`config.mk`:
```
export PLATFORM = asap7
export DESIGN_NAME = store_buffer_flat
export DESIGN_NICKNAME = d
export VERILOG_FILES = /design/src/rtl/store_buffer_pkg.sv /design/src/rtl/store_buffer_if.sv /design/src/rtl/store_buffer_match.sv /design/src/rtl/store_buffer.sv /design/src/flat_wrapper.sv
export SDC_FILE = /design/constraint.sdc
export NUM_CORES = 1
export LEC_CHECK = 0
export BUFFER_PORTS_ARGS = -buffer_cell BUFx2_ASAP7_75t_R
export CAP_MARGIN = 5
export CORE_ASPECT_RATIO = 2
export CORE_MARGIN = 1
export CORE_UTILIZATION = 40
export CORNER = TC
export CTS_CLUSTER_SIZE = 20
export DETAILED_ROUTE_END_ITERATION = 8
export GPL_ROUTABILITY_DRIVEN = 0
export GPL_TIMING_DRIVEN = 1
export HOLD_SLACK_MARGIN = 15.0
export PLACE_DENSITY_LB_ADDON = 0.05
export REMOVE_ABC_BUFFERS = 1
export SLEW_MARGIN = 5
export SYNTH_ARGS = -nofsm -noshare
export SYNTH_HDL_FRONTEND = slang
export SYNTH_HIERARCHICAL = 1
export SYNTH_MINIMUM_KEEP_SIZE = 0
export SYNTH_SLANG_ARGS = --single-unit
```
`constraint.sdc`:
```
# times in ps, capacitances in fF
create_clock -name clk -period 1060 [get_ports clk]
set_input_delay 53 -clock clk [delete_from_list [all_inputs] [get_ports clk]]
set_output_delay 53 -clock clk [all_outputs]
set_load 2 [all_outputs]
```
`src/rtl/store_buffer_pkg.sv`:
```
// Shared sizing defaults and pointer/counter width helpers for the store buffer.
package store_buffer_pkg;

  localparam int unsigned SB_DEPTH_DEF = 4;
  localparam int unsigned SB_AW_DEF    = 32;
  localparam int unsigned SB_DW_DEF    = 32;

  // Word address drops the two byte-offset bits.
  localparam int unsigned SB_BYTE_OFS_W = 2;

  function automatic int unsigned sb_ptr_w(input int unsigned depth);
    return (depth > 1) ? $clog2(depth) : 1;
  endfunction

  function automatic int unsigned sb_cnt_w(input int unsigned depth);
    return $clog2(depth) + 1;
  endfunction

endpackage

```
`src/rtl/store_buffer_if.sv`:
```
// Store, load-probe and data-memory signals of the store buffer, grouped with modports.
interface store_buffer_if
  import store_buffer_pkg::*;
#(
  parameter int unsigned AW = SB_AW_DEF,
  parameter int unsigned DW = SB_DW_DEF
);

  logic          st_valid;
  logic [AW-1:0] st_addr;
  logic [DW-1:0] st_data;
  logic          st_ready;

  logic          ld_valid;
  logic [AW-1:0] ld_addr;
  logic          ld_hit;
  logic [DW-1:0] ld_data;
  logic          ld_stall;

  logic          mem_we;
  logic [AW-1:0] mem_addr;
  logic [DW-1:0] mem_wdata;
  logic          mem_ack;

  modport master (
    output st_valid, st_addr, st_data, ld_valid, ld_addr, mem_ack,
    input  st_ready, ld_hit, ld_data, ld_stall, mem_we, mem_addr, mem_wdata
  );

  modport slave (
    input  st_valid, st_addr, st_data, ld_valid, ld_addr, mem_ack,
    output st_ready, ld_hit, ld_data, ld_stall, mem_we, mem_addr, mem_wdata
  );

endinterface

```
`src/rtl/store_buffer_match.sv`:
```
// sb_match: compares a load word address against every valid entry; youngest match wins.
module sb_match
  import store_buffer_pkg::*;
#(
  parameter  int unsigned DEPTH = SB_DEPTH_DEF,
  parameter  int unsigned WAW   = SB_AW_DEF - SB_BYTE_OFS_W,
  localparam int unsigned PW    = sb_ptr_w(DEPTH)
) (
  input  logic [DEPTH-1:0][WAW-1:0] entry_addr,
  input  logic [DEPTH-1:0]          valid,
  input  logic [PW-1:0]             wr_ptr,
  input  logic [WAW-1:0]            ld_word,
  output logic                      match,
  output logic [PW-1:0]             hit_idx
);

  // Scan oldest (wr_ptr-DEPTH == wr_ptr) to youngest (wr_ptr-1); later hits override.
  always_comb begin
    match   = 1'b0;
    hit_idx = '0;
    for (int unsigned k = DEPTH; k >= 1; k--) begin
      if (valid[wr_ptr - PW'(k)] && (entry_addr[wr_ptr - PW'(k)] == ld_word)) begin
        match   = 1'b1;
        hit_idx = wr_ptr - PW'(k);
      end
    end
  end

endmodule

```
`src/rtl/store_buffer.sv`:
```
// store_buffer: FIFO of committed word stores drained to DM, probed by loads.
// Optional feature macro: STORE_BUF_FWD_EN (forward youngest match instead of stalling).
module store_buffer
  import store_buffer_pkg::*;
#(
  parameter  int unsigned DEPTH = SB_DEPTH_DEF,
  parameter  int unsigned AW    = SB_AW_DEF,
  parameter  int unsigned DW    = SB_DW_DEF,
  localparam int unsigned PW    = sb_ptr_w(DEPTH),
  localparam int unsigned CW    = sb_cnt_w(DEPTH)
) (
  input  logic           clk,
  input  logic           reset,
  store_buffer_if.slave  bus,
  output logic           empty,
  output logic [CW-1:0]  count
);

  localparam int unsigned WAW = AW - SB_BYTE_OFS_W;

  logic [DEPTH-1:0][WAW-1:0] ent_addr;
  logic [DEPTH-1:0][DW-1:0]  ent_data;
  logic [DEPTH-1:0]          ent_vld;
  logic [PW-1:0]             wr_ptr;
  logic [PW-1:0]             rd_ptr;
  logic                      full;
  logic                      push;
  logic                      pop;
  logic                      match;
  logic [PW-1:0]             hit_idx;
  logic                      unused_bits;

  assign full  = (count == CW'(DEPTH));
  assign empty = (count == '0);
  assign push  = bus.st_valid && !full;
  assign pop   = !empty && bus.mem_ack;

  assign bus.st_ready  = !full;
  assign bus.mem_we    = !empty;
  assign bus.mem_addr  = empty ? '0 : {ent_addr[rd_ptr], {SB_BYTE_OFS_W{1'b0}}};
  assign bus.mem_wdata = empty ? '0 : ent_data[rd_ptr];

  // Push and pop never target the same slot: push needs !full, pop needs !empty.
  always_ff @(posedge clk) begin
    if (reset) begin
      wr_ptr  <= '0;
      rd_ptr  <= '0;
      count   <= '0;
      ent_vld <= '0;
    end else begin
      if (push) begin
        ent_vld[wr_ptr] <= 1'b1;
        wr_ptr          <= wr_ptr + 1'b1;
      end
      if (pop) begin
        ent_vld[rd_ptr] <= 1'b0;
        rd_ptr          <= rd_ptr + 1'b1;
      end
      case ({push, pop})
        2'b10:   count <= count + 1'b1;
        2'b01:   count <= count - 1'b1;
        default: count <= count;
      endcase
    end
  end

  always_ff @(posedge clk) begin
    if (push) begin
      ent_addr[wr_ptr] <= bus.st_addr[AW-1:SB_BYTE_OFS_W];
      ent_data[wr_ptr] <= bus.st_data;
    end
  end

  sb_match #(
    .DEPTH (DEPTH),
    .WAW   (WAW)
  ) u_match (
    .entry_addr (ent_addr),
    .valid      (ent_vld),
    .wr_ptr     (wr_ptr),
    .ld_word    (bus.ld_addr[AW-1:SB_BYTE_OFS_W]),
    .match      (match),
    .hit_idx    (hit_idx)
  );

`ifdef STORE_BUF_FWD_EN
  assign bus.ld_hit   = bus.ld_valid && match;
  assign bus.ld_data  = bus.ld_hit ? ent_data[hit_idx] : '0;
  assign bus.ld_stall = 1'b0;
  assign unused_bits  = ^{bus.st_addr[SB_BYTE_OFS_W-1:0], bus.ld_addr[SB_BYTE_OFS_W-1:0]};
`else
  assign bus.ld_hit   = 1'b0;
  assign bus.ld_data  = '0;
  assign bus.ld_stall = bus.ld_valid && match;
  assign unused_bits  = ^{bus.st_addr[SB_BYTE_OFS_W-1:0], bus.ld_addr[SB_BYTE_OFS_W-1:0], hit_idx};
`endif

endmodule

```
`src/flat_wrapper.sv`:
```
// flat-port wrapper written by rule: the top's interface ports become plain ports
module store_buffer_flat import store_buffer_pkg::*;
#(
  parameter  int unsigned DEPTH = SB_DEPTH_DEF,
  parameter  int unsigned AW    = SB_AW_DEF,
  parameter  int unsigned DW    = SB_DW_DEF,
  localparam int unsigned PW    = sb_ptr_w(DEPTH),
  localparam int unsigned CW    = sb_cnt_w(DEPTH)
)
  (clk, reset, empty, count, bus_st_valid, bus_st_addr, bus_st_data, bus_ld_valid, bus_ld_addr, bus_mem_ack, bus_st_ready, bus_ld_hit, bus_ld_data, bus_ld_stall, bus_mem_we, bus_mem_addr, bus_mem_wdata);
  store_buffer_if #(.AW(AW), .DW(DW)) bus_i ();
  input  logic clk;
  input  logic reset;
  output logic empty;
  output logic [CW-1:0] count;
  input wire logic [$bits(bus_i.st_valid)-1:0] bus_st_valid;
  input wire logic [$bits(bus_i.st_addr)-1:0] bus_st_addr;
  input wire logic [$bits(bus_i.st_data)-1:0] bus_st_data;
  input wire logic [$bits(bus_i.ld_valid)-1:0] bus_ld_valid;
  input wire logic [$bits(bus_i.ld_addr)-1:0] bus_ld_addr;
  input wire logic [$bits(bus_i.mem_ack)-1:0] bus_mem_ack;
  output wire logic [$bits(bus_i.st_ready)-1:0] bus_st_ready;
  output wire logic [$bits(bus_i.ld_hit)-1:0] bus_ld_hit;
  output wire logic [$bits(bus_i.ld_data)-1:0] bus_ld_data;
  output wire logic [$bits(bus_i.ld_stall)-1:0] bus_ld_stall;
  output wire logic [$bits(bus_i.mem_we)-1:0] bus_mem_we;
  output wire logic [$bits(bus_i.mem_addr)-1:0] bus_mem_addr;
  output wire logic [$bits(bus_i.mem_wdata)-1:0] bus_mem_wdata;
  assign bus_i.st_valid = bus_st_valid;
  assign bus_i.st_addr = bus_st_addr;
  assign bus_i.st_data = bus_st_data;
  assign bus_i.ld_valid = bus_ld_valid;
  assign bus_i.ld_addr = bus_ld_addr;
  assign bus_i.mem_ack = bus_mem_ack;
  assign bus_st_ready = bus_i.st_ready;
  assign bus_ld_hit = bus_i.ld_hit;
  assign bus_ld_data = bus_i.ld_data;
  assign bus_ld_stall = bus_i.ld_stall;
  assign bus_mem_we = bus_i.mem_we;
  assign bus_mem_addr = bus_i.mem_addr;
  assign bus_mem_wdata = bus_i.mem_wdata;
  store_buffer #(.DEPTH(DEPTH), .AW(AW), .DW(DW)) u_core (.clk(clk), .reset(reset), .bus(bus_i), .empty(empty), .count(count));
endmodule
```
==> Yosys cells after proc, flatten, opt, wreduce, memory -nomap -nowiden <==
Cells that the tools add are included.
{ "totals": {"ff_bits": 259, "latch_bits": 0, "mem_bits_rw": 0, "romBits": 0, "memories": 0} }
{ "op_classes": {"addsub": 7, "n_mul": 0, "n_div": 0, "magnitude_cmp": 7, "eq_ne": 7, "shifts": 0, "n_mux": 40, "bitwise_logic": 3, "reduce_logical": 13} }
{ "op_table": {"columns": ["operator", "n"], "rows": [
  ["$bmux W30 S2", 5],
  ["$mux W30", 6],
  ["$bwmux W128", 1],
  ["$mux W32", 4],
  ["$bwmux W120", 1],
  ["$eq A30 B30 Y1", 4],
  ["$bmux W32 S2", 1],
  ["$demux W32 S2", 1],
  ["$demux W30 S2", 1],
  ["$lt A2 B3 Y1 const B", 5],
  ["$mux W4", 3],
  ["$mux W1", 10],
  ["$logic_and A1 B1 Y1", 9],
  ["$bmux W1 S2", 4],
  ["$pmux W3 S2", 1],
  ["$add A2 B1 Y2 const B", 2],
  ["$and A4 B4 Y4", 1],
  ["$demux W1 S2", 2],
  ["$ge A2 B1 Y1 const B", 2],
  ["$not A4 Y4", 1],
  ["$or A4 B4 Y4", 1],
  ["$sub A2 B2 Y2 const B", 2],
  ["$add A3 B1 Y3 const B", 1],
  ["$eq A3 B3 Y1 const B", 1],
  ["other kinds (7)", 8]
]} }

==> Depth between registers and ports, before layout <==
Gate-level depths: netlist of the first run.
{ "depth": {"ltp_word": 9, "mapped_depth": 15} }

==> Cells and area by module <==
The synthesis of the first run kept the hierarchy.
{ "by_module_without_submodules": {"columns": ["module", "n_inst", "cells_each", "area_each_um2"], "rows": [
  ["store_buffer", 1, 1463, 177.730],
  ["sb_match", 1, 946, 95.324]
]} }

==> Worst setup path after synthesis of the first run <==
Ideal clock, no wire load.
{ "synth_timing": {"kind": "flip-flop to output port", "from": "register u_core.wr_ptr[1]", "to": "output port bus_ld_stall", "arrival_time_ps": 401.0, "t_required_ps": 1007.0, "slack_ps": 606.0, "path_stages_with_launch": 13, "cell_sequence": "DFFHQNx1 > INVx2 > INVx1 > BUFx2 > BUFx2 > BUFx3 > OR3x1 > AO21x1 > OR4x1 > OR4x1 > NOR3x1 > OR3x1 > AND2x2"} }
{ "synth_via": {"elab_chain_len": 9, "elab_cells_between_ends": 32, "classes_between": "add/sub: 3; eq/ne: 4; mux: 20; reduce/logical: 5"} }
{ "synth_lines": {"columns": ["item", "line", "source"], "rows": [
  ["start: declaration", "store_buffer.sv:24", "logic [PW-1:0] wr_ptr;"],
  ["start signal: assignment", "store_buffer.sv:53", "wr_ptr <= wr_ptr + 1'b1;"],
  ["$sub A2 B2 Y2 / $bmux W30 S2 (equally long branches)", null, null],
  ["$bmux W30 S2 / $mux W30 (equally long branches)", "store_buffer_match.sv:22", "if (valid[wr_ptr - PW'(k)] && (entry_addr[wr_ptr - PW'(k)] == ld_word)) begin"],
  ["$mux W30 (not written as such) / $eq A30 B30 Y1 (equally long branches)", "store_buffer_match.sv:22", null],
  ["$eq A30 B30 Y1 / $logic_and A1 B1 Y1 (equally long branches)", "store_buffer_match.sv:22", null],
  ["$logic_and A1 B1 Y1 / $mux W1 (equally long branches)", "store_buffer_match.sv:22", null],
  ["$mux W1 (2 in series)", "store_buffer_match.sv:22", null],
  ["$mux W1 *", "store_buffer_match.sv:22", null],
  ["net u_core.match", "store_buffer.sv:29", "logic match;"],
  ["$logic_and A1 B1 Y1 *", "store_buffer.sv:94", "assign bus.ld_stall = bus.ld_valid && match;"],
  ["end: declaration", "flat_wrapper.sv:25", "output wire logic [$bits(bus_i.ld_stall)-1:0] bus_ld_stall;"]
]} }
The timed path passes the listed nets; every way through them passes the cells marked *. The select of a mux whose other input is x is not followed.

==> Worst setup path in the final report of the first run <==
Ends and elaborated chain as after synthesis.

==> impl_metrics.csv, run 1 <==
group,metric,value,unit
cts,insertion_delay,88,ps
cts,clock-root-buffer,"BUFx8",
cts,clkSlewWorstSetupHoldPaths,19,ps
layout,area_delta_synth_final,7.033,%
hold_path,hold_depth,4,
global_routing,grt_max_degree,156,
floorplan,pin_count,205,
detailed_routing,vias_per_cell,7.645,
worst_setup_path,rr_worst_depth,5,
global_routing,grt_usage,11.84,%
detailed_routing,dr.first_iter.drc_count,436,
synthesis,synth.cell_area,270.1,um^2
placement,dp_hpwl,5481,um
floorplan,fp.dieW,20.38,um
sta,min_period,876.3,ps
detailed_routing,routed_wl,7950,um
worst_setup_path,end_kind,"output pin",
worst_setup_path,crit_path_max_fanout,85,
layout,final_common_cell,"INVx1",
cts,htree_levels,1,
job,max_cap_violations,0,
power_and_ir_drop,leakage,251.2,nW
sta,setup_violations,0,
global_routing,gr-usage-m4,2.471,%
detailed_routing,wl_per_cell,2.857,um
cts,cts.sinks,259,
synthesis,postSynthAreaPerCell,0.1132,um^2
global_routing,grt_pass1_wl,11420,um
layout,design_area,289.1,um^2
worst_setup_path,r2r_slack,438,ps
cts,ctsHoldBuffers,120,
layout,insertedDiodeCount,0,
status,status,"finished, final reports clean",
power_and_ir_drop,vdd_drop_max,1180,uV
detailed_routing,drc,0,
power_and_ir_drop,p_per_area,4414,nW/um^2
floorplan,start_util,40.49,%
floorplan,die_h,38.75,um
floorplan,num_rows,135,
sta,clock.fmax,1141,MHz
global_routing,grtUsagem2,23.07,%
worst_setup_path,critPathLaunchType,"flip-flop",
worst_setup_path,critPathArrivalTime,823,ps
layout,nNetsFinal,2608,
detailed_routing,firstDrtPassIters,4,
synthesis,syn_inst,2386,
cts,cts_buffers,17,
sta,hold_viol,0,
layout,drive_gt1_share,40.91,%
synthesis,yosys_warnings,34,
global_routing,busiest_layer,"M3",
sta,slew_violations,0,
worst_setup_path,rr_startpoint,"u_core/wr_ptr[1]",
sta,slew_headroom,6.069,%
hold_path,hp-class,"primary input to flip-flop",
sta,timing.setup.tns,0,ps
worst_setup_path,critPathRequiredTime,1007,ps
layout,stdcell_count,2783,
sta,fin_crit_sh,82.67,%
sta,rsz0062_at_grt,"false",
layout,nFillCells,3629,
hold_path,hp-start,"bus_st_addr[9]",
placement,placed_cell_area,274.1,um^2
placement,port_buffers,165,
cts,cts_resized,0,
sta,max_slew.worst_pin.slew,300.6,ps
layout,final_cell_mix,"301 x INVx1, 290 x BUFx2, 272 x AO21x1",
floorplan,die-area,789.5,um^2
cts,cts_tree,"built",
sta,skew,8.560,ps
placement,dp.cells,2637,
detailed_routing,vias,21280,
hold_path,min_to,"u_core/ent_addr[37]",
global_routing,grt-ovfl-total,0,
global_routing,grt_pass1_vias,19560,
floorplan,core_area,667.3,um^2
detailed_routing,postRouteAntennaNets,0,
cts,post-cts-setup-buffer-count,0,
cts,clk_path_buf_depth,3,
worst_setup_path,reg2reg_to,"u_core/ent_addr[85]",
global_routing,gr-usage-m3,27.81,%
worst_setup_path,crit_type,"flip-flop to output pin",
[area by class of cell]
| cell class | instances | area [um^2] | area share (%) |
|---|---|---|---|
| Sequential cell | 259 | 75.58 | 26.14 |
| Timing Repair Buffer | 306 | 22.83 | 7.897 |
| Tie cell | 35 | 1.531 | 0.5295 |
| Clock buffer | 24 | 5.832 | 2.017 |
| Inverter | 308 | 13.72 | 4.745 |
| Tap cell | 270 | 7.873 | 2.723 |
| Multi-Input combinational cell | 1580 | 161.4 | 55.81 |
| Clock inverter | 1 | 0.4082 | 0.1412 |
[how the worst max path moves through the flow]
stage / start / to / slack, ps / depth (start not counted)
2_1_floorplan: u_core/wr_ptr[1] / bus_ld_stall / -175 / 10
3_3_place_gp: u_core/wr_ptr[1] / bus_ld_stall / 301 / 12
3_5_place_dp: u_core/wr_ptr[1] / bus_ld_stall / 299 / 12
4_1_cts: u_core/wr_ptr[1] / bus_ld_stall / 200 / 12
5_1_grt: u_core/wr_ptr[1] / bus_ld_stall / 145 / 12
6_report: u_core/wr_ptr[1] / bus_ld_stall / 184 / 12
[stage by stage]
step / worst slack, ps / hold slack, ps / utilization [%] / power, W
floorplan: -174.9 / 48.69 / - / 0.0009703
global placement: 301.2 / 60.22 / 41.08 / 0.001049
detailed placement: 298.8 / 61.39 / 41.08 / 0.001053
CTS: 199.9 / 15.10 / 43.32 / 0.001279
global route: 145.5 / 15.16 / 43.33 / 0.001318
finish: 183.7 / 21.83 / 43.33 / 0.001276
[power breakdown]
part | total (W) | switching, W | internal (W)
logic | 0.000565 | 0.000293 | 0.000272
registers | 0.000490 | 0.0000495 | 0.000441
clock network | 0.000221 | 0.000106 | 0.000115
[flip-flops by register name, indices dropped and copies added (netlist names)]
name	cells
u_core/ent_data	128
u_core/wr_ptr	2
u_core/rd_ptr	2
u_core/ent_addr	120
u_core/ent_vld	4
u_core/count	3
[critical path, cell delays in order, from the launching register on]
cell and delay, ps:
DFFHQNx2 130, INVx4 99, INVx3 103, BUFx3 68
OA211x2 53, OA21x2 29, OR4x1 36, OR4x1 40
OR4x1 45, NOR3x1 15, OR3x1 21, AND2x2 21
BUFx2 20
[layer usage]
metal	vias to the layer above	wire [um]	share of wire [%]
M7	-	0	0
M6	0	0	0
M5	2	315	4.0
M4	141	546	6.9
M3	1020	4338	55
M2	11820	2749	35
M1	8288	-	-
(Power assumes the default switching activity.)
==> run 2, diff against run 1 <==
clock period = 810 ps   (was 1060 ps; I/O delays follow)
==> impl_metrics.csv, run 2 (synthesis gave the netlist of run 1 again) <==
group,metric,value,unit
worst_setup_path,crit_path_max_fanout,139,
layout,final_cell_mix,"372 x BUFx2, 301 x INVx1, 272 x AO21x1",
layout,final_common_cell,"BUFx2",
detailed_routing,routed_wl,8057,um
worst_setup_path,crit_type,"flip-flop to output pin",
floorplan,num_rows,135,
cts,cts_tree,"built",
cts,clk_path_buf_depth,3,
layout,top_regs,"u_core/ent_data x128, u_core/ent_addr x120, u_core/ent_vld x4",
layout,seq_area,75.58,um^2
power_and_ir_drop,leakage,257.7,nW
floorplan,core_area,667.3,um^2
sta,clock.fmax,1287,MHz
job,max_cap_violations,0,
worst_setup_path,slowest_stage,"DFFHQNx1",
global_routing,grt-ovfl-total,0,
detailed_routing,postRouteAntennaNets,0,
global_routing,grt_max_degree,140,
floorplan,die-area,789.5,um^2
layout,largest_reg_flops,128,
placement,dp.cells,2642,
worst_setup_path,critPathArrivalTime,736,ps
detailed_routing,vias,21970,
hold_path,hp-class,"primary input to flip-flop",
layout,drive_gt1_share,42.80,%
cts,post-cts-setup-buffer-count,0,
worst_setup_path,path_delay_family,"simple AND/OR/NAND/NOR gates",
sta,fin_crit_sh,95.90,%
global_routing,grt_pass1_vias,19930,
global_routing,grt_usage,11.99,%
worst_setup_path,critPathLaunchType,"flip-flop",
cts,cts.sinks,259,
floorplan,start_util,40.49,%
detailed_routing,wl_per_cell,2.811,um
floorplan,pin_count,205,
worst_setup_path,r2r_slack,261,ps
worst_setup_path,cp.buffers_inverters,3,
cts,htree_levels,1,
worst_setup_path,cp_common_cell,"OR4x1",
power_and_ir_drop,p_per_area,5701,nW/um^2
detailed_routing,vias_per_cell,7.667,
global_routing,grt_pass1_wl,11580,um
layout,nFillCells,3730,
layout,post-route-util,44.21,%
detailed_routing,firstDrtPassIters,4,
status,violations,"max-slew violations",
layout,multi_input_area,161.4,um^2
worst_setup_path,end_kind,"output pin",
power_and_ir_drop,vdd_drop_max,1647,uV
sta,slew_headroom,-3.251,%
cts,cts_resized,0,
cts,insertion_delay,87,ps
cts,ctsHoldBuffers,196,
placement,port_buffers,165,
status,status,"finished with violations",
layout,stdcell_count,2866,
worst_setup_path,cp_cell_sequence,"INVx8 -> BUFx10 -> NAND2x1 -> OA211x2 -> NOR3x1 -> OR4x1 -> OR4x1 -> OR4x1 -> NOR3x1 -> OR3x1 -> AND2x2 -> BUFx2",
layout,largest-register,"u_core/ent_data",
sta,slew_violations,37,
floorplan,die_h,38.75,um
cts,cts_buffers,16,
floorplan,fp.dieW,20.38,um
placement,dp_hpwl,5508,um
sta,timing.setup.tns,0,ps
worst_setup_path,max_stage_delay,95,ps
detailed_routing,dr.first_iter.drc_count,526,
layout,area_delta_synth_final,9.192,%
placement,placed_cell_area,274.9,um^2
worst_setup_path,critPathRequiredTime,770,ps
detailed_routing,drc,0,
sta,setup_violations,0,
sta,max_slew.worst_pin.slew,330.4,ps
sta,skew,7.040,ps
layout,design_area,295.0,um^2
sta,rsz0062_at_grt,"false",
cts,clkSlewWorstSetupHoldPaths,19,ps
layout,nNetsFinal,2687,
sta,min_period,776.8,ps
cts,clock-root-buffer,"BUFx8",
sta,hold_viol,0,
layout,insertedDiodeCount,0,
==> run 2: final timing paths <==
check               startpoint                  end  cells after the start
max           u_core/wr_ptr[0]         bus_ld_stall                     12
min            bus_st_addr[10]  u_core/ent_addr[38]                      5
max reg2reg   u_core/wr_ptr[0]  u_core/ent_data[55]                      5
min reg2reg  u_core/ent_vld[1]    u_core/ent_vld[1]                      1
==> run 2: area by class of cell <==
class	instances	share of cell area [%]
tap	270	2.669
inverter	308	4.651
timing repair buffer	386	9.861
clock buffer	28	1.972
tie	35	0.5190
multi-input combinational	1580	54.70
sequential	259	25.62
==> run 2: worst register-to-register path: stages (launching register included) <==
cell and delay, ps:
DFFHQNx1 95, INVx8 53, OA211x2 126, NAND2x2 82, BUFx3 105, AO21x2 74
==> run 2: routing by layer <==
metal  vias to the layer above  wire [um]  track usage, %
M4                         147        552           2.376
M7                           -         27          0.3101
M5                          12        254           2.725
M2                       12280       2728           23.12
M6                          10          5        0.007982
M1                        8450          -               -
M3                        1078       4489           28.84
==> run 2: report_power, final <==
group / internal, W / switching (W) / total, W
clock network: 0.000144 / 0.000136 / 0.000280
logic: 0.000371 / 0.000391 / 0.000762
registers: 0.000576 / 0.0000629 / 0.000639
==> run 2: through the flow <==
stage	hold WS, ps	power, W	setup slack, ps
final	25.36	0.001682	33.21
after CTS	16.49	0.001683	106.2
after global routing	19.61	0.001733	62.11
after detailed placement	59.84	0.001380	207.9
after floorplan	36.19	0.001270	-412.4
after global placement	59.75	0.001374	214.4
